This design was run with a modified .lib file in place of the original IHP SG13G2 PDK's. Gate delays, capacitances and power were changed (see the excerpt below), so these are not the results of the original IHP SG13G2. The PDK's .lef, .gds and wire RC files are unchanged.

File: src/rtl/hex_display_scanner.sv
// Time-multiplexed scanner for a common-anode hex display with frame-aligned value updates.
// Optional leading-zero blanking is enabled by defining LEADING_ZERO_BLANK_EN.
module hex_display_scanner #(
    parameter int DIGITS  = 4,
    parameter int CLK_DIV = 50000,
    parameter int CNT_W   = $clog2(CLK_DIV + 1)
) (
    input  logic                  clk,
    input  logic                  rst,
    input  logic [4*DIGITS-1:0]   value,
    input  logic                  value_valid,
    output logic                  value_ready,
    output logic [3:0]            nibble,
    output logic [DIGITS-1:0]     an,
    output logic                  blank,
    output logic                  frame_start
);

    localparam int IDX_W = $clog2(DIGITS);
    localparam logic [CNT_W-1:0] PRE_MAX = CNT_W'(CLK_DIV - 1);
    localparam logic [IDX_W-1:0] IDX_MAX = IDX_W'(DIGITS - 1);

    logic [CNT_W-1:0]    prescaler;
    logic [IDX_W-1:0]    idx;
    logic [4*DIGITS-1:0] display;
    logic [4*DIGITS-1:0] pending;
    logic                pending_full;
    logic                tick;
    logic                boundary;

    assign tick     = (prescaler == PRE_MAX);
    assign boundary = tick && (idx == IDX_MAX);

    // NOTE: sequential state uses non-blocking assignments so every flop samples pre-edge values.
    always_ff @(posedge clk or posedge rst) begin
        if (rst) begin
            prescaler    <= '0;
            idx          <= '0;
            display      <= '0;
            pending      <= '0;
            pending_full <= 1'b0;
            frame_start  <= 1'b0;
        end else begin
            prescaler   <= tick ? '0 : prescaler + 1'b1;
            frame_start <= boundary;
            if (tick) begin
                idx <= (idx == IDX_MAX) ? '0 : idx + 1'b1;
            end
            // Transfer and accept are exclusive: accept needs an empty slot, transfer a full one.
            if (boundary && pending_full) begin
                display      <= pending;
                pending_full <= 1'b0;
            end else if (value_valid && !pending_full) begin
                pending      <= value;
                pending_full <= 1'b1;
            end
        end
    end

    assign value_ready = !pending_full;

    always_comb begin
        nibble = display[4*int'(idx) +: 4];
        an     = ~(DIGITS'(1) << idx);
    end

`ifdef LEADING_ZERO_BLANK_EN
    logic [IDX_W-1:0] msd;

    // Digit 0 is never blanked, so an all-zero display still shows a single "0".
    always_comb begin
        msd = '0;
        for (int i = 1; i < DIGITS; i++) begin
            if (display[4*i +: 4] != 4'h0) begin
                msd = IDX_W'(i);
            end
        end
        blank = (idx > msd);
    end
`else
    assign blank = 1'b0;
`endif

endmodule
File: config.mk
export PLATFORM = ihp-sg13g2
export DESIGN_NAME = hex_display_scanner
export DESIGN_NICKNAME = d
export VERILOG_FILES = /design/src/rtl/hex_display_scanner.sv
export SDC_FILE = /design/constraint.sdc
export NUM_CORES = 1
export LEC_CHECK = 0
export ABC_CLOCK_PERIOD_IN_PS = 3230
export BUFFER_PORTS_ARGS = -buffer_cell sg13g2_buf_4
export CORE_MARGIN = 25
export CORE_UTILIZATION = 60
export CTS_CLUSTER_DIAMETER = 60
export DETAILED_ROUTE_END_ITERATION = 16
export HOLD_SLACK_MARGIN = 0.02
export LIB_FILES = /design/modified/sg13g2_stdcell_typ_1p20V_25C.lib
export PLACE_DENSITY = 0.85
export REMOVE_ABC_BUFFERS = 1
export SETUP_SLACK_MARGIN = 0.05
export SYNTH_ARGS = -nofsm -noshare
export SYNTH_HDL_FRONTEND = slang
export SYNTH_SLANG_ARGS = --single-unit
File: constraint.sdc
create_clock -name clk -period 3.23 [get_ports clk]
set_clock_uncertainty 0.2 [all_clocks]
set_input_delay 0.969 -clock clk [delete_from_list [all_inputs] [get_ports clk]]
set_output_delay 0.969 -clock clk [all_outputs]
set_load 0.02 [all_outputs]
File: ihp-sg13g2_excerpts/config.mk
# From ihp-sg13g2/config.mk (excerpt)
# A value set with ?= is a default, which the design's own settings replace.
export DONT_USE_CELLS += \
sg13g2_lgcp_1 \
sg13g2_sighold \
sg13g2_slgcp_1 \
sg13g2_dfrbp_2
export IO_PLACER_V ?= Metal2
export IO_PLACER_H ?= Metal3
export MIN_ROUTING_LAYER    ?= Metal2
export MAX_ROUTING_LAYER    ?= Metal5
File: ihp-sg13g2_excerpts/tech.lef
# From ihp-sg13g2/lef/sg13g2_tech.lef (excerpt)
LAYER Metal1
  TYPE ROUTING ;
  DIRECTION HORIZONTAL ;
  PITCH 0.42 ;
  WIDTH 0.16 ;
END Metal1
LAYER Metal2
  TYPE ROUTING ;
  DIRECTION VERTICAL ;
  PITCH 0.48 ;
  WIDTH 0.20 ;
END Metal2
LAYER Metal3
  TYPE ROUTING ;
  DIRECTION HORIZONTAL ;
  PITCH 0.42 ;
  WIDTH 0.20 ;
END Metal3
LAYER Metal4
  TYPE ROUTING ;
  DIRECTION VERTICAL ;
  PITCH 0.48 ;
  WIDTH 0.20 ;
END Metal4
LAYER Metal5
  TYPE ROUTING ;
  DIRECTION HORIZONTAL ;
  PITCH 0.42 ;
  WIDTH 0.20 ;
END Metal5
# From ihp-sg13g2/lef/sg13g2_stdcell.lef (excerpt)
SITE CoreSite
  CLASS CORE ;
  SIZE 0.48 BY 3.78 ;
END CoreSite
File: ihp-sg13g2_excerpts/setRC.tcl
# From ihp-sg13g2/setRC.tcl (excerpt)
# kohm/um and pF/um, for estimates until the routed wires are extracted.
set_layer_rc -layer Metal2 -resistance 2.53519E-03 -capacitance 1.69121E-04
set_layer_rc -layer Metal3 -resistance 1.54329E-03 -capacitance 1.82832E-04
set_layer_rc -layer Metal4 -resistance 6.31424E-04 -capacitance 1.66454E-04
set_layer_rc -layer Metal5 -resistance 6.84051E-04 -capacitance 8.57431E-05
set_wire_rc -signal -resistance 2.07259E-03 -capacitance 1.73072E-04
set_wire_rc -clock -resistance 2.48603E-03 -capacitance 1.44812E-04
File: ihp-sg13g2_excerpts/modified/cells.lib
/* Modified .lib (not the original IHP SG13G2 values) */
/* An excerpt, not the whole library; the values are the modified ones that the flow read. It holds,
   for a selection of cell families, the type with the most total area after synthesis (run 1). Some
   cells of the worst setup path after layout (run 1) are included. Delay tables are given for some
   arcs of that path, cut to the rows and columns near its slews and loads. Of an arc's conditions,
   only those that set its delay on the path are kept. The other tables are samples, cut to their
   first index points. Everything else is left out. */
/* /design/modified/sg13g2_stdcell_typ_1p20V_25C.lib (modified) */
library (sg13g2_stdcell_typ_1p20V_25C) {
  delay_model : table_lookup;
  capacitive_load_unit (1,pf);
  leakage_power_unit : "1pW";
  time_unit : "1ns";
  voltage_unit : "1V";
  input_threshold_pct_fall : 50;
  input_threshold_pct_rise : 50;
  nom_voltage : 1.2;
  output_threshold_pct_fall : 50;
  output_threshold_pct_rise : 50;
  slew_lower_threshold_pct_fall : 20;
  slew_lower_threshold_pct_rise : 20;
  slew_upper_threshold_pct_fall : 80;
  slew_upper_threshold_pct_rise : 80;
  power_lut_template (POWER_7x7ds1) {
    variable_1 : input_transition_time;
    variable_2 : total_output_net_capacitance;
  }
  lu_table_template (TIMING_DELAY_7x7ds1) {
    variable_1 : input_net_transition;
    variable_2 : total_output_net_capacitance;
  }
  power_lut_template (passive_POWER_7x1ds1) {
    variable_1 : input_transition_time;
  }
  cell (sg13g2_a21o_1) {
    area : 12.7008;
    cell_leakage_power : 104.475;
    pin (X) {
      direction : "output";
      function : "((A1*A2)+B1)";
      max_capacitance : 0.3;
      timing () {
        related_pin : "A1";
        timing_sense : positive_unate;
        timing_type : combinational;
        cell_rise (TIMING_DELAY_7x7ds1) {
          index_1 ("0.0186, 0.0966");
          index_2 ("0.001, 0.0234");
          values ( \
            "0.0823841, 0.154489", \
            "0.118976, 0.191208" \
          );
        }
      }
    }
    pin (A1) {
      direction : "input";
      capacitance : 0.00206536;
    }
    pin (A2) {
      direction : "input";
      capacitance : 0.00213358;
    }
    pin (B1) {
      direction : "input";
      capacitance : 0.00200004;
    }
  }
  cell (sg13g2_and2_1) {
    area : 9.072;
    cell_leakage_power : 66.0528;
    pin (X) {
      direction : "output";
      function : "(A*B)";
      max_capacitance : 0.3;
      timing () {
        related_pin : "A";
        timing_sense : positive_unate;
        timing_type : combinational;
        cell_rise (TIMING_DELAY_7x7ds1) {
          index_1 ("0.0186, 0.0966, 0.174");
          index_2 ("0.001, 0.0234, 0.039");
          values ( \
            "0.0769051, 0.156695, 0.207391", \
            "0.114245, 0.195164, 0.245772", \
            "0.138749, 0.220626, 0.271496" \
          );
        }
      }
    }
    pin (A) {
      direction : "input";
      capacitance : 0.00216118;
    }
    pin (B) {
      direction : "input";
      capacitance : 0.0021557;
    }
  }
  cell (sg13g2_buf_1) {
    area : 7.2576;
    cell_leakage_power : 81.6346;
    pin (X) {
      direction : "output";
      function : "A";
      max_capacitance : 0.3;
      timing () {
        related_pin : "A";
        timing_sense : positive_unate;
        timing_type : combinational;
        cell_rise (TIMING_DELAY_7x7ds1) {
          index_1 ("0.0966, 0.174");
          index_2 ("0.001, 0.0234, 0.039, 0.0648");
          values ( \
            "0.0655497, 0.11789, 0.152371, 0.209105", \
            "0.0819925, 0.134915, 0.169331, 0.22616" \
          );
        }
      }
    }
    pin (A) {
      direction : "input";
      capacitance : 0.00196915;
    }
  }
  cell (sg13g2_buf_4) {
    area : 14.5152;
    pin (X) {
      direction : "output";
      function : "A";
      max_capacitance : 1.2;
      timing () {
        related_pin : "A";
        timing_sense : positive_unate;
        timing_type : combinational;
        cell_fall (TIMING_DELAY_7x7ds1) {
          index_1 ("0.0186, 0.0966, 0.174");
          index_2 ("0.001, 0.0936, 0.156");
          values ( \
            "0.0493312, 0.10005, 0.128027", \
            "0.0788776, 0.130393, 0.158494", \
            "0.0983747, 0.151539, 0.179614" \
          );
        }
      }
    }
    pin (A) {
      direction : "input";
      capacitance : 0.00322087;
    }
  }
  cell (sg13g2_dfrbpq_1) {
    area : 48.9888;
    cell_leakage_power : 285.889;
    pin (Q) {
      direction : "output";
      function : "IQ";
      max_capacitance : 0.3;
      timing () {
        related_pin : "CLK";
        timing_sense : non_unate;
        timing_type : rising_edge;
        cell_rise (TIMING_DELAY_7x7ds1) {
          index_1 ("0.0186, 0.0966");
          index_2 ("0.001, 0.0234, 0.039, 0.0648");
          values ( \
            "0.101603, 0.144011, 0.172167, 0.218882", \
            "0.126024, 0.168806, 0.197037, 0.24352" \
          );
        }
      }
    }
    pin (CLK) {
      direction : "input";
      capacitance : 0.00216035;
      internal_power () {
        rise_power (passive_POWER_7x1ds1) {
          index_1 ("0.0186, 0.0966");
          values ( \
            "0.00938978, 0.00906142" \
          );
        }
      }
    }
    pin (D) {
      direction : "input";
      capacitance : 0.0011073;
    }
    pin (RESET_B) {
      direction : "input";
      capacitance : 0.00396759;
    }
    ff (IQ,IQN) {
      clear : "RESET_B'";
      clocked_on : "CLK";
      next_state : "D";
    }
  }
  cell (sg13g2_inv_1) {
    area : 5.4432;
    cell_leakage_power : 49.7725;
    pin (Y) {
      direction : "output";
      function : "!(A)";
      max_capacitance : 0.3;
      timing () {
        related_pin : "A";
        timing_sense : negative_unate;
        timing_type : combinational;
        cell_rise (TIMING_DELAY_7x7ds1) {
          index_1 ("0.0186, 0.0966");
          index_2 ("0.001, 0.0234");
          values ( \
            "0.0156292, 0.0645216", \
            "0.0302734, 0.096808" \
          );
        }
      }
    }
    pin (A) {
      direction : "input";
      capacitance : 0.0029248;
    }
  }
  cell (sg13g2_mux2_1) {
    area : 18.144;
    cell_leakage_power : 160.12;
    pin (X) {
      direction : "output";
      function : "(!S*A0)+(S*A1)";
      max_capacitance : 0.3;
      internal_power () {
        related_pin : "S";
        rise_power (POWER_7x7ds1) {
          index_1 ("0.0186, 0.0966");
          index_2 ("0.001, 0.0234, 0.039");
          values ( \
            "0.00707988, 0.00737675, 0.0073982", \
            "0.00700864, 0.00729045, 0.007336" \
          );
        }
      }
    }
    pin (A0) {
      direction : "input";
      capacitance : 0.00247469;
    }
    pin (A1) {
      direction : "input";
      capacitance : 0.0025673;
    }
    pin (S) {
      direction : "input";
      capacitance : 0.00449478;
    }
  }
  cell (sg13g2_mux4_1) {
    area : 38.1024;
    pin (X) {
      direction : "output";
      function : "(A0*(!S0*!S1))+(A1*(S0*!S1))+(A2*(!S0*S1))+(A3*(S0*S1))";
      max_capacitance : 0.3;
      timing () {
        related_pin : "S0";
        timing_sense : negative_unate;
        timing_type : combinational;
        when : "(A2 * !A3 * S1)";
        cell_fall (TIMING_DELAY_7x7ds1) {
          index_1 ("0.0966, 0.174");
          index_2 ("0.001, 0.0234");
          values ( \
            "0.206297, 0.277403", \
            "0.228523, 0.299552" \
          );
        }
      }
    }
    pin (A0) {
      direction : "input";
      capacitance : 0.00247634;
    }
    pin (A1) {
      direction : "input";
      capacitance : 0.00245617;
    }
    pin (A2) {
      direction : "input";
      capacitance : 0.00247513;
    }
    pin (A3) {
      direction : "input";
      capacitance : 0.0025301;
    }
    pin (S0) {
      direction : "input";
      capacitance : 0.00734141;
    }
    pin (S1) {
      direction : "input";
      capacitance : 0.00446606;
    }
  }
  cell (sg13g2_nand4_1) {
    area : 10.8864;
    cell_leakage_power : 40.2916;
    pin (Y) {
      direction : "output";
      function : "!(A*B*C*D)";
      max_capacitance : 0.3;
      timing () {
        related_pin : "A";
        timing_sense : negative_unate;
        timing_type : combinational;
        cell_rise (TIMING_DELAY_7x7ds1) {
          index_1 ("0.0186, 0.0966");
          index_2 ("0.001, 0.0234");
          values ( \
            "0.0201683, 0.0671568", \
            "0.0388687, 0.0991585" \
          );
        }
      }
    }
    pin (A) {
      direction : "input";
      capacitance : 0.00315813;
    }
    pin (B) {
      direction : "input";
      capacitance : 0.00331137;
    }
    pin (C) {
      direction : "input";
      capacitance : 0.00333198;
    }
    pin (D) {
      direction : "input";
      capacitance : 0.00329927;
    }
  }
  cell (sg13g2_nor2_1) {
    area : 7.2576;
    cell_leakage_power : 55.5587;
    pin (Y) {
      direction : "output";
      function : "!(A+B)";
      max_capacitance : 0.3;
      timing () {
        related_pin : "A";
        timing_sense : negative_unate;
        timing_type : combinational;
        cell_rise (TIMING_DELAY_7x7ds1) {
          index_1 ("0.0186, 0.0966");
          index_2 ("0.001, 0.0234, 0.039");
          values ( \
            "0.039431, 0.162542, 0.246934", \
            "0.061674, 0.191798, 0.276474" \
          );
        }
      }
    }
    pin (A) {
      direction : "input";
      capacitance : 0.00231092;
    }
    pin (B) {
      direction : "input";
      capacitance : 0.00221849;
    }
  }
  cell (sg13g2_or4_1) {
    area : 14.5152;
    cell_leakage_power : 101.769;
    pin (X) {
      direction : "output";
      function : "(A+B+C+D)";
      max_capacitance : 0.3;
      timing () {
        related_pin : "A";
        timing_sense : positive_unate;
        timing_type : combinational;
        cell_rise (TIMING_DELAY_7x7ds1) {
          index_1 ("0.0186, 0.0966, 0.174");
          index_2 ("0.001, 0.0234");
          values ( \
            "0.071603, 0.145422", \
            "0.117268, 0.190925", \
            "0.148823, 0.223789" \
          );
        }
      }
    }
    pin (A) {
      direction : "input";
      capacitance : 0.00188913;
    }
    pin (B) {
      direction : "input";
      capacitance : 0.00182292;
    }
    pin (C) {
      direction : "input";
      capacitance : 0.001799;
    }
    pin (D) {
      direction : "input";
      capacitance : 0.00173907;
    }
  }
  cell (sg13g2_tielo) {
    area : 7.2576;
    cell_leakage_power : 42.229;
    pin (L_LO) {
      direction : "output";
      function : "0";
    }
  }
  cell (sg13g2_xnor2_1) {
    area : 14.5152;
    cell_leakage_power : 171.395;
    pin (Y) {
      direction : "output";
      function : "!(A^B)";
      max_capacitance : 0.3;
      timing () {
        related_pin : "A";
        timing_sense : non_unate;
        timing_type : combinational;
        cell_rise (TIMING_DELAY_7x7ds1) {
          index_1 ("0.0186, 0.0966, 0.174");
          index_2 ("0.001, 0.0234, 0.039");
          values ( \
            "0.055484, 0.190143, 0.281874", \
            "0.0835766, 0.222955, 0.315057", \
            "0.101028, 0.251294, 0.344192" \
          );
        }
      }
      internal_power () {
        related_pin : "B";
        rise_power (POWER_7x7ds1) {
          index_1 ("0.0186, 0.0966, 0.174");
          index_2 ("0.001, 0.0234, 0.039");
          values ( \
            "0.00564781, 0.00562434, 0.0054962", \
            "0.0054084, 0.00552034, 0.00549314", \
            "0.00541237, 0.00553023, 0.00549119" \
          );
        }
      }
    }
    pin (A) {
      direction : "input";
      capacitance : 0.00449743;
    }
    pin (B) {
      direction : "input";
      capacitance : 0.00407065;
    }
  }
}
(results with the modified .lib)
* Cells and area after synthesis (run 1), for the excerpt's cell types
Cells by type:
- dfrbpq_1 | count 52, total area 2547.4 sq um
- mux2_1 | count 32, total area 580.6 sq um
- xnor2_1 | count 12, total area 174.2 sq um
- mux4_1 | count 4, total area 152.4 sq um
- nand4_1 | count 7, total area 76.2 sq um
- nor2_1 | count 9, total area 65.3 sq um
- buf_1 | count 7, total area 50.8 sq um
- inv_1 | count 6, total area 32.7 sq um
- or4_1 | count 2, total area 29.0 sq um
- and2_1 | count 3, total area 27.2 sq um
- buf_4 | count 1, total area 14.5 sq um
- a21o_1 | count 1, total area 12.7 sq um
- tielo | count 1, total area 7.3 sq um
- other types (10) | count 26, total area 283.0 sq um
- all cells | count 163, total area 4053.4 sq um

* Slew, load and delay along the final worst setup path (run 1)
With extracted wires. A load is pins plus wire; the timer also models wire resistance, so a delay can differ from the table's value at that load.
Start of the path: kind register to output, clock arrival at the launching flip-flop 0.1667 ns
Arcs:
- dfrbpq_1 | pins CLK -> Q, edge in and out rise -> rise, wire delay to the input 0.0000 ns, input transition 0.0329 ns, fanout 7, load capacitance 0.0380 pF, arc delay 0.1744 ns
- buf_1 | pins A -> X, edge in and out rise -> rise, wire delay to the input 0.0002 ns, input transition 0.1035 ns, fanout 4, load capacitance 0.0336 pF, arc delay 0.1417 ns
- mux4_1 | pins S0 -> X, edge in and out rise -> fall, wire delay to the input 0.0003 ns, input transition 0.1126 ns, fanout 1, load capacitance 0.0078 pF, arc delay 0.2324 ns
- buf_4 | pins A -> X, edge in and out fall -> fall, wire delay to the input 0.0001 ns, input transition 0.0454 ns, fanout 1, load capacitance 0.0244 pF, arc delay 0.0722 ns
End of the path: arrival time 0.7883 ns, data required time 2.0610 ns, slack 1.2727 ns

(results with the modified .lib)
==> key figures, run 1 <==
Clock tree
  – CTS Root Cell: buf_4
  – Worst-Skew Late Latency: 170 ps
  – Max Root-Sink Buffers: 2
  – CTS Buf Count: 9
  – Clk sinks: 52
  – CTS tree: done
  – Clock Pin Slew Worst Setup and Hold Paths: 30 ps
  – H-tree levels: 3
  – # resized after CTS: 0

Cells and area
  – Most frequent cells in the layout: dfrbpq_1, buf_4, mux2_1, buf_1, xnor2_1
  – Multi-input logic area: 1380 sq um
  – NumNets Final: 230
  – Finished Core Util: 72.5%
  – Commonest non-fill, non-tap cell in the layout: dfrbpq_1
  – Register area: 2550 sq um
  – Number of inserted diodes: 0
  – Share of layout cells above drive strength 1: 19.7%
  – Post-route cell area: 4700 sq um
  – Layout area overhead: 15.8%
  – Filler instances: 266

Yosys
  – Largest family of logic cells by synthesized area: multiplexers
  – YS warnings: 1
  – Post-synth top area share: 62.8%
  – Seq/Total Area, Yosys: 62.8%
  – Distinct cells, synth: 23
  – Compound-Gate Fraction of Synth Area: 0.313%
  – Xor-xnor portion of the synthesized cell area: 5.73%
  – Simple-gate area share of the yosys netlist: 9.85%
  – Post-Syn Area per Cell: 24.9 sq um
  – Mapped cell area: 4050 sq um
  – Area leader, netlist: dfrbpq_1
  – Post-synthesis cell count: 163
  – Multiplexer share of the synthesized area: 18.1%
  – Ranking of synthesized cells by area: dfrbpq_1, mux2_1, xnor2_1, mux4_1, nand4_1
  – Yosys reg bits: 52

Placed design
  – Dpl hpwl: 4730 um
  – DP Worst Slack: 1240 ps
  – Port bufs: 28
  – RePlAce Congestion: 0.485
  – Placed Area: 4480 sq um

Die
  – N_taps: 0
  – # IOs: 30
  – Row Count: 21
  – Starting density of the core: 62.6%
  – Core area: 6480 sq um
  – Die ar.: 17500 sq um
  – Die X-Extent: 132 um
  – Die H: 132 um

Route
  – DRT antenna net count: 0
  – DRC viols: 0
  – Wirelength, routed: 5930 um
  – Via density: 6.08
  – Metal4 WL: 61 um
  – DR pass1 iterations: 4
  – Top sig layer: Metal4
  – 1st-iter DRT viols: 48
  – DR WL/cell: 27.8 um
  – DR vias: 1296
  – Metal3 wire len: 2530 um
  – Metal2 WL: 3340 um

Timing
  – Relative slew slack: 89.6%
  – Unrepaired setup endpoints after global routing: no
  – Final TNS setup: 0 ps
  – Fin. max-slew vios: 0
  – Hold_ws: 22.0 ps
  – Final hold vios: 0
  – Final WS setup: 1270 ps
  – Least-Margin Pin Slew: 261 ps
  – Crit share post-route: 60.6%
  – Final setup viols: 0
  – Max-fanout violation count: 0
  – F_max: 511 MHz
  – Crit path time final: 1960 ps

Worst setup path
  – Crit-path max FO: 7
  – CP Data Required Time: 2060 ps
  – Setup crit end kind: output port
  – CP arrival: 790 ps
  – Kind of critical path: register to output port
  – Startpoint types: register

GRT
  – Total GRT Usage: 5.02%
  – Largest net degree at the start of global routing: 9
  – Initial antenna violation count: 0
  – Vias in the first global route: 1454
  – First-pass GRT wire length: 9680 um
  – Grt ovf: 0

Worst hold path
  – Hold/Removal Path Class: register to register

Power
  – PwrDens: 227 nW/um^2
  – Maximum vdd drop: 1270 uV
  – LEAKAGE: 99.6 nW

Run
  – Max-cap viol count: 0

Run status
  – Status: finished clean
[cell usage after synthesis (all sizes together)]
cell / count
nand3: 4
xnor2: 12
nor4: 4
and2: 3
nand2: 4
nor3: 3
inv: 6
nor2: 9
tielo: 1
nor2b: 1
a21o: 1
xor2: 4
buf: 9
mux4: 4
nand4: 7
mux2: 32
dfrbpq: 52
nand2b: 3
or4: 2
or2: 2
[through the flow]
stage	total power [mW]	instances
after floorplan	0.784	154
after global placement	0.805	197
after detailed placement	0.808	197
after CTS	1.07	213
after global routing	1.10	213
final	1.07	213
[what timing repair did]
item | in CTS | in global routing
hold buffers | 3 | 0
hold endpoints to repair | 2 | 0
setup buffers | 0 | 0
[critical path, stage by stage (launching register included)]
cell and delay, ps:
dfrbpq_1 170, buf_1 140, mux4_1 230, buf_4 70
[power breakdown]
| group | switching, mW | internal, mW | total, mW |
|---|---|---|---|
| combinational | 0.0111 | 0.0229 | 0.0340 |
| clock | 0.112 | 0.154 | 0.266 |
| sequential | 0.00815 | 0.758 | 0.766 |
| total | 0.131 | 0.934 | 1.07 |
[final timing paths]
path	from	cells after the start	to	slack [ps]
setup reg to reg	prescaler[5]	5	display[0]	1840
hold reg to reg	prescaler[13]	1	prescaler[13]	20
setup / recovery	idx[0]	3	nibble[3]	1270
min in group asynchronous	rst	2	display[13]	800
max in group asynchronous	rst	5	prescaler[12]	1580
hold / removal	prescaler[13]	1	prescaler[13]	20
[layer usage]
layer | GRT usage, % | up-vias
Metal1 | - | 706
Metal2 | 13.0 | 573
Metal3 | 7.70 | 17
Metal4 | 0 | 0
Metal5 | 0 | -
[flip-flops by register name, indices dropped and copies added, names as in the netlist]
signal / cells
pending: 16
display: 16
prescaler: 16
idx: 2
pending_full: 1
frame_start: 1
[layout make-up]
class	count	share of cell area, %
clock buffers	13	3.55
flip-flops and latches	52	54.3
inverters	6	0.696
multi-input cells	95	29.3
tie cells	1	0.155
repair buffers	46	12.0
[cell families (layout without fill, tap and decap cells)]
logic type	Yosys count	after routing
buf+inv	15	65
flops	52	52
simple gates	42	42
other cells	1	1
compound gates	1	1
mux	36	36
xor+xnor	16	16
Note: power is estimated with default switching activity, not from simulation.
==> inputs of run 2 (changes only) <==
--- a/config.mk
+++ b/config.mk
@@ -5,15 +5,16 @@
 export SDC_FILE = /design/constraint.sdc
 export NUM_CORES = 1
 export LEC_CHECK = 0
-export ABC_CLOCK_PERIOD_IN_PS = 3230
+export ABC_CLOCK_PERIOD_IN_PS = 1700
 export BUFFER_PORTS_ARGS = -buffer_cell sg13g2_buf_4
+export CORE_ASPECT_RATIO = 2
 export CORE_MARGIN = 25
-export CORE_UTILIZATION = 60
+export CORE_UTILIZATION = 51
 export CTS_CLUSTER_DIAMETER = 60
 export DETAILED_ROUTE_END_ITERATION = 16
 export HOLD_SLACK_MARGIN = 0.02
 export LIB_FILES = /design/modified/sg13g2_stdcell_typ_1p20V_25C.lib
-export PLACE_DENSITY = 0.85
+export PLACE_DENSITY = 0.77
 export REMOVE_ABC_BUFFERS = 1
 export SETUP_SLACK_MARGIN = 0.05
 export SYNTH_ARGS = -nofsm -noshare
==> constraint.sdc (replaced) <==
create_clock -name clk -period 1.7 [get_ports clk]
set_clock_uncertainty 0.2 [all_clocks]
set_input_delay 0.51 -clock clk [delete_from_list [all_inputs] [get_ports clk]]
set_output_delay 0.51 -clock clk [all_outputs]
set_load 0.02 [all_outputs]
(results with the modified .lib)
==> run 2 against run 1 <==
Effect of this change: critical path depth is 2 higher; combinational power is 94% higher; flip-flop and latch count stayed put; register-to-register slack worse by 1600 ps; clock power rose by 91%; first-iteration DRC count rose by 60%; routed wire length grew 7.6%; global-route usage fell by 0.18 points; total power increased by 91%; cell area is the same; utilization shrank 10 points; sequential share of layout area unchanged; largest power group unchanged.
==> key figures, run 2 (synthesis gave the netlist of run 1 again) <==
Clock tree
  – Clock Pin Slew Worst Setup and Hold Paths: 40 ps (about the same)
  – Clk sinks: 52 (unchanged)
  – CTS Root Cell: buf_4
  – CTS tree: done
  – Worst-Skew Late Latency: 170 ps (about the same)
  – H-tree levels: 3 (unchanged)
  – CTS Buf Count: 9 (unchanged)
  – Postcts setup bufs: 0 (unchanged)
  – Max Root-Sink Buffers: 2 (unchanged)

Cells and area
  – Layout area overhead: 15.8% (unchanged)
  – Commonest non-fill, non-tap cell in the layout: dfrbpq_1
  – NumNets Final: 230 (unchanged)
  – Most frequent cells in the layout: dfrbpq_1, buf_4, mux2_1, buf_1, xnor2_1
  – Largest regs: display (16), pending (16), prescaler (16)
  – Number of inserted diodes: 0 (unchanged)
  – Share of layout cells above drive strength 1: 19.7% (unchanged)

GRT
  – Grt ovf: 0 (unchanged)
  – First-pass GRT wire length: 10200 um (+4.9%)
  – Total GRT Usage: 4.84% (-0.18 points)
  – Largest net degree at the start of global routing: 9 (unchanged)
  – Vias in the first global route: 1430 (-1.7%)
  – Initial antenna violation count: 0 (unchanged)

Worst setup path
  – Crit-path max FO: 8 (+1)
  – CP Capture Point: display[3]
  – Launching point of the worst reg2reg path: prescaler[10]
  – CP Data Required Time: 1590 ps (-470 ps)
  – R2R Path End: display[3]
  – Setup crit end kind: register
  – R2R Setup Slk: 220 ps (-1620 ps)
  – Startpoint types: register
  – Kind of critical path: register to register
  – Worst Setup SP: prescaler[10]
  – CP arrival: 1380 ps (+590 ps)
  – FF-to-FF path depth: 5 (unchanged)

Power
  – PwrDens: 433 nW/um^2 (+91%)
  – Maximum vdd drop: 4600 uV (+260%)
  – LEAKAGE: 145 nW (+46%)

Route
  – DRC viols: 0 (unchanged)
  – Metal3 wire len: 2300 um (-8.9%)
  – DR vias: 1351 (+4.2%)
  – Via density: 6.34 (+4.2%)
  – DR WL/cell: 30.0 um (+7.6%)
  – DR pass1 iterations: 4 (unchanged)
  – DRT antenna net count: 0 (unchanged)
  – Metal4 WL: 96 um (+57%)
  – Metal2 WL: 3980 um (+19%)
  – Wirelength, routed: 6380 um (+7.6%)
  – 1st-iter DRT viols: 77 (+60%)

Placed design
  – RePlAce Congestion: 0.544 (+12%)
  – Port bufs: 28 (unchanged)
  – DP Worst Slack: 230 ps (-1010 ps)
  – Dpl hpwl: 5110 um (+8.1%)

Run status
  – Status: finished clean

Timing
  – Crit path time final: 1480 ps
  – Hold_ws: 21.1 ps (-0.823 ps)
  – Max-fanout violation count: 0 (unchanged)
  – Final hold vios: 0 (unchanged)
  – Relative slew slack: 88.6% (-0.99 points)
  – Final setup viols: 0 (unchanged)
  – Fin. max-slew vios: 0 (unchanged)
  – Final TNS setup: 0 ps (unchanged)
  – Least-Margin Pin Slew: 286 ps (+24.9 ps)
  – F_max: 675 MHz
  – Unrepaired setup endpoints after global routing: no
  – Crit share post-route: 87.1%
  – Final WS setup: 219 ps (-1050 ps)

Die
  – # IOs: 30 (unchanged)
  – Row Count: 32 (+52%)
  – Starting density of the core: 53.7% (-8.9 points)
  – Core area: 7550 sq um (+17%)
  – Die ar.: 19900 sq um (+14%)
  – Die X-Extent: 113 um (-14%)
  – N_taps: 0 (unchanged)
  – Die H: 176 um (+33%)

Worst hold path
  – Hold/Removal Path Class: register to register

Run
  – Max-cap viol count: 0 (unchanged)
run 2: cell counts in the layout (fill, tap and decap cells not counted):
Identical to the previous run, type by type.
run 2: stage by stage:
step                      power [mW]  utilization [%]  cells  instance area (sq um)
final                           2.03             62.2    213                   4700
after floorplan                 1.49                -    154                   3960
after global placement          1.53             59.4    197                   4480
after CTS                       2.04             62.2    213                   4700
after global routing            2.09             62.2    213                   4700
after detailed placement        1.54             59.4    197                   4480
run 2: metal layers:
metal | global-route usage [%] | up-vias | share of wire, %
Metal1 | - | 712 | -
Metal2 | 13.6 | 618 | 62
Metal3 | 6.42 | 21 | 36
Metal4 | 0.0946 | 0 | 1.5
Metal5 | 0 | - | 0
run 2: worst min path at each step:
stage	startpoint	end	slack, ps	cells after the start
floorplan	prescaler[0]	prescaler[0]	-30	1
global placement	prescaler[0]	prescaler[0]	-20	1
detailed placement	prescaler[0]	prescaler[0]	-10	1
CTS	prescaler[13]	prescaler[13]	20	1
global route	pending[6]	pending[6]	30	1
finish	prescaler[12]	prescaler[12]	20	1
run 2: area by class of cell:
class,instances,area [sq um]
fill,367,2850
sequential,52,2550
multi-input combinational,95,1380
timing repair buffer,46,564
clock buffer,13,167
inverter,6,32.7
tie,1,7.26
run 2: critical path, stage by stage (launching register included):
cell and delay (ps):
dfrbpq_1 140, or4_1 240, nor4_2 200, nand4_1 280, buf_1 190, mux2_1 150
run 2: timing repair:
action                    CTS  global route
hold buffers                3             0
hold endpoints to repair    3             0
gates resized for setup     0             0
run 2: where the power goes:
group | switching [mW] | total [mW] | internal (mW)
Sequential | 0.0163 | 1.46 | 1.44
Clock | 0.217 | 0.509 | 0.292
Combinational | 0.0225 | 0.0660 | 0.0435
Total | 0.256 | 2.03 | 1.78
==> inputs of run 3 (changes only) <==
--- a/config.mk
+++ b/config.mk
@@ -5,16 +5,15 @@
 export SDC_FILE = /design/constraint.sdc
 export NUM_CORES = 1
 export LEC_CHECK = 0
-export ABC_CLOCK_PERIOD_IN_PS = 1700
+export ABC_CLOCK_PERIOD_IN_PS = 1410
 export BUFFER_PORTS_ARGS = -buffer_cell sg13g2_buf_4
-export CORE_ASPECT_RATIO = 2
 export CORE_MARGIN = 25
-export CORE_UTILIZATION = 51
-export CTS_CLUSTER_DIAMETER = 60
+export CORE_UTILIZATION = 56
+export CTS_CLUSTER_DIAMETER = 150
 export DETAILED_ROUTE_END_ITERATION = 16
 export HOLD_SLACK_MARGIN = 0.02
 export LIB_FILES = /design/modified/sg13g2_stdcell_typ_1p20V_25C.lib
-export PLACE_DENSITY = 0.77
+export PLACE_DENSITY = 0.8
 export REMOVE_ABC_BUFFERS = 1
 export SETUP_SLACK_MARGIN = 0.05
 export SYNTH_ARGS = -nofsm -noshare
==> constraint.sdc (replaced) <==
create_clock -name clk -period 1.41 [get_ports clk]
set_clock_uncertainty 0.2 [all_clocks]
set_input_delay 0.423 -clock clk [delete_from_list [all_inputs] [get_ports clk]]
set_output_delay 0.423 -clock clk [all_outputs]
set_load 0.02 [all_outputs]
(results with the modified .lib)
==> run 3 against run 2 <==
Effect of this change: total power increased by 20%; highest routed layer unchanged; utilization up 5.7 points; critical path depth fell by 2; cell area grew 1.6%; largest cell class unchanged; via count down 2.9%; hold slack got worse by 3.1 ps; setup slack got worse by 94 ps; clock-buffer cell count unchanged; routed wire length fell by 9.3%; sequential power is 21% higher; first-iteration DRC count fell by 1.3%.
==> key figures, run 3 (synthesis gave the netlist of run 1 again) <==
Timing
  – Relative slew slack: 88.4% (-0.19 points)
  – Crit path time final: 1290 ps
  – Unrepaired setup endpoints after global routing: no
  – F_max: 778 MHz
  – Hold_ws: 18.1 ps (-3.05 ps)
  – Least-Margin Pin Slew: 290 ps (+4.81 ps)
  – Fin. max-slew vios: 0 (unchanged)
  – Max-fanout violation count: 0 (unchanged)
  – Final WS setup: 125 ps (-94.4 ps)
  – Final setup viols: 0 (unchanged)
  – Crit share post-route: 91.2%
  – Final hold vios: 0 (unchanged)

Worst setup path
  – CP peak stage delay: 170 ps (-110 ps)
  – Kind of critical path: register to output port
  – FF-to-FF path depth: 5 (unchanged)
  – R2R Setup Slk: 150 ps (-70 ps)
  – Slowest cell on the critical path: dfrbpq_1
  – Crit-path max FO: 6 (-2)
  – Setup crit end kind: output port
  – Startpoint types: register
  – CP top delay family: buffers and inverters
  – CP Data Required Time: 790 ps (-800 ps)
  – Launching point of the worst reg2reg path: prescaler[5]
  – CP cell instances: buf_2, mux4_1, buf_4
  – Crit path buf inv count: 2 (+1)
  – CP arrival: 660 ps (-720 ps)
  – R2R Path End: display[13]

Cells and area
  – Largest regs: display (16), pending (16), prescaler (16)
  – NumNets Final: 236 (+2.6%)
  – Filler instances: 307 (-16%)
  – Commonest non-fill, non-tap cell in the layout: dfrbpq_1
  – Number of inserted diodes: 0 (unchanged)
  – Share of layout cells above drive strength 1: 20.5% (+0.83 points)
  – Finished Core Util: 67.9% (+5.7 points)
  – Layout area overhead: 17.7%
  – Most frequent cells in the layout: dfrbpq_1, buf_4, mux2_1, buf_1, xnor2_1

Die
  – # IOs: 30 (unchanged)
  – Starting density of the core: 57.7% (+4.0 points)
  – Row Count: 22 (-31%)
  – Die X-Extent: 135 um (+19%)
  – Die ar.: 18200 sq um (-8.3%)
  – Core area: 7030 sq um (-6.9%)
  – Die H: 135 um (-23%)
  – N_taps: 0 (unchanged)

Placed design
  – DP Worst Slack: 154 ps (-75.2 ps)
  – Port bufs: 28 (unchanged)
  – Dpl hpwl: 4600 um (-10%)
  – RePlAce Congestion: 0.507 (-6.9%)

Power
  – PwrDens: 511 nW/um^2 (+18%)
  – Maximum vdd drop: 4250 uV (-7.6%)
  – LEAKAGE: 122 nW (-16%)
  – Pwr Total: 2.44 mW (+20%)

GRT
  – Largest net degree at the start of global routing: 9 (unchanged)
  – Vias in the first global route: 1466 (+2.5%)
  – GR Util Metal3: 7.88% (+1.5 points)
  – First-pass GRT wire length: 9420 um (-7.2%)
  – Metal4 usage: 0% (-0.095 points)
  – Most used routing layer: Metal2
  – Total GRT Usage: 4.77% (-0.073 points)
  – Metal2 usage: 11.6% (-2.0 points)
  – Grt ovf: 0 (unchanged)
  – Initial antenna violation count: 0 (unchanged)

Route
  – Metal3 wire len: 2650 um (+15%)
  – DRT antenna net count: 0 (unchanged)
  – Metal2 WL: 3130 um (-21%)
  – DRC viols: 0 (unchanged)
  – DR vias: 1312 (-2.9%)
  – Via density: 5.99 (-5.5%)
  – Wirelength, routed: 5790 um (-9.3%)
  – DR WL/cell: 26.4 um (-12%)
  – DR pass1 iterations: 4 (unchanged)
  – Metal4 WL: 15 um (-84%)
  – 1st-iter DRT viols: 76 (-1.3%)

Clock tree
  – Max Root-Sink Buffers: 2 (unchanged)
  – CTS Root Cell: buf_4
  – H-tree levels: 3 (unchanged)
  – CTS Buf Count: 9 (unchanged)
  – Clock Pin Slew Worst Setup and Hold Paths: 30 ps (about the same)
  – CTS tree: done
  – Clk sinks: 52 (unchanged)
  – Worst-Skew Late Latency: 170 ps (about the same)

Worst hold path
  – Hold/Removal Path Class: register to register
  – Worst hold stages: 1 (unchanged)
  – Hold path startpoint: prescaler[12]
  – Worst hold endpoint: prescaler[12]

Run status
  – Status: finished clean

Run
  – Max-cap viol count: 0 (unchanged)
==> run 3: cell count changes in the layout (fill, tap and decap cells not counted), sizes merged <==
cell	delta
buf	+3
dlygate4sd3	+3
==> run 3: layout make-up <==
type,count,area (sq um),share of cell area [%]
Timing Repair Buffer,52,639,13.4
Clock buffer,13,167,3.50
Multi-Input combinational cell,95,1380,28.9
Sequential cell,52,2550,53.4
Tie cell,1,7.26,0.152
Inverter,6,32.7,0.684
==> run 3: how the worst max path moves through the flow <==
stage	startpoint	end	slack (ps)	cells after the start
global placement	prescaler[5]	display[5]	170	5
global route	prescaler[10]	display[13]	50	5
finish	idx[0]	nibble[1]	120	3
CTS	idx[0]	nibble[1]	70	3
detailed placement	prescaler[10]	display[13]	150	5
floorplan	prescaler[10]	display[0]	-110	4
==> run 3: where the power goes <==
part,internal (mW),total [mW],switching (mW)
Combinational,0.0528,0.0782,0.0253
Sequential,1.74,1.76,0.0194
Clock,0.352,0.602,0.250
Total,2.14,2.44,0.295
==> run 3: timing repair <==
item | 4_1_cts | 5_1_grt
setup endpoints to repair | 0 | 2
hold buffers | 6 | 0
gates resized for setup | 0 | 2
hold endpoints to repair | 5 | 0
setup buffers | 0 | 0
==> run 3: layer usage <==
layer / up-vias / share of wire (%)
Metal1: 720 / -
Metal2: 582 / 54
Metal3: 10 / 46
Metal4: 0 / 0.26
Metal5: - / 0
==> run 3: worst register-to-register path, delay by kind of cell (launching register included) <==
family / cells / stage delay [ps]
and+or+nand+nor: 3 / 550
DFF: 1 / 140
buffers and inverters: 1 / 150
muxes: 1 / 140
==> run 3: metrics by stage <==
| stage | TNS [ps] | instance area (sq um) | std cells |
|---|---|---|---|
| floorplan | -1890 | 3960 | 154 |
| global placement | 0 | 4500 | 200 |
| detailed placement | 0 | 4500 | 200 |
| CTS | 0 | 4770 | 219 |
| global route | 0 | 4770 | 219 |
| finish | 0 | 4770 | 219 |
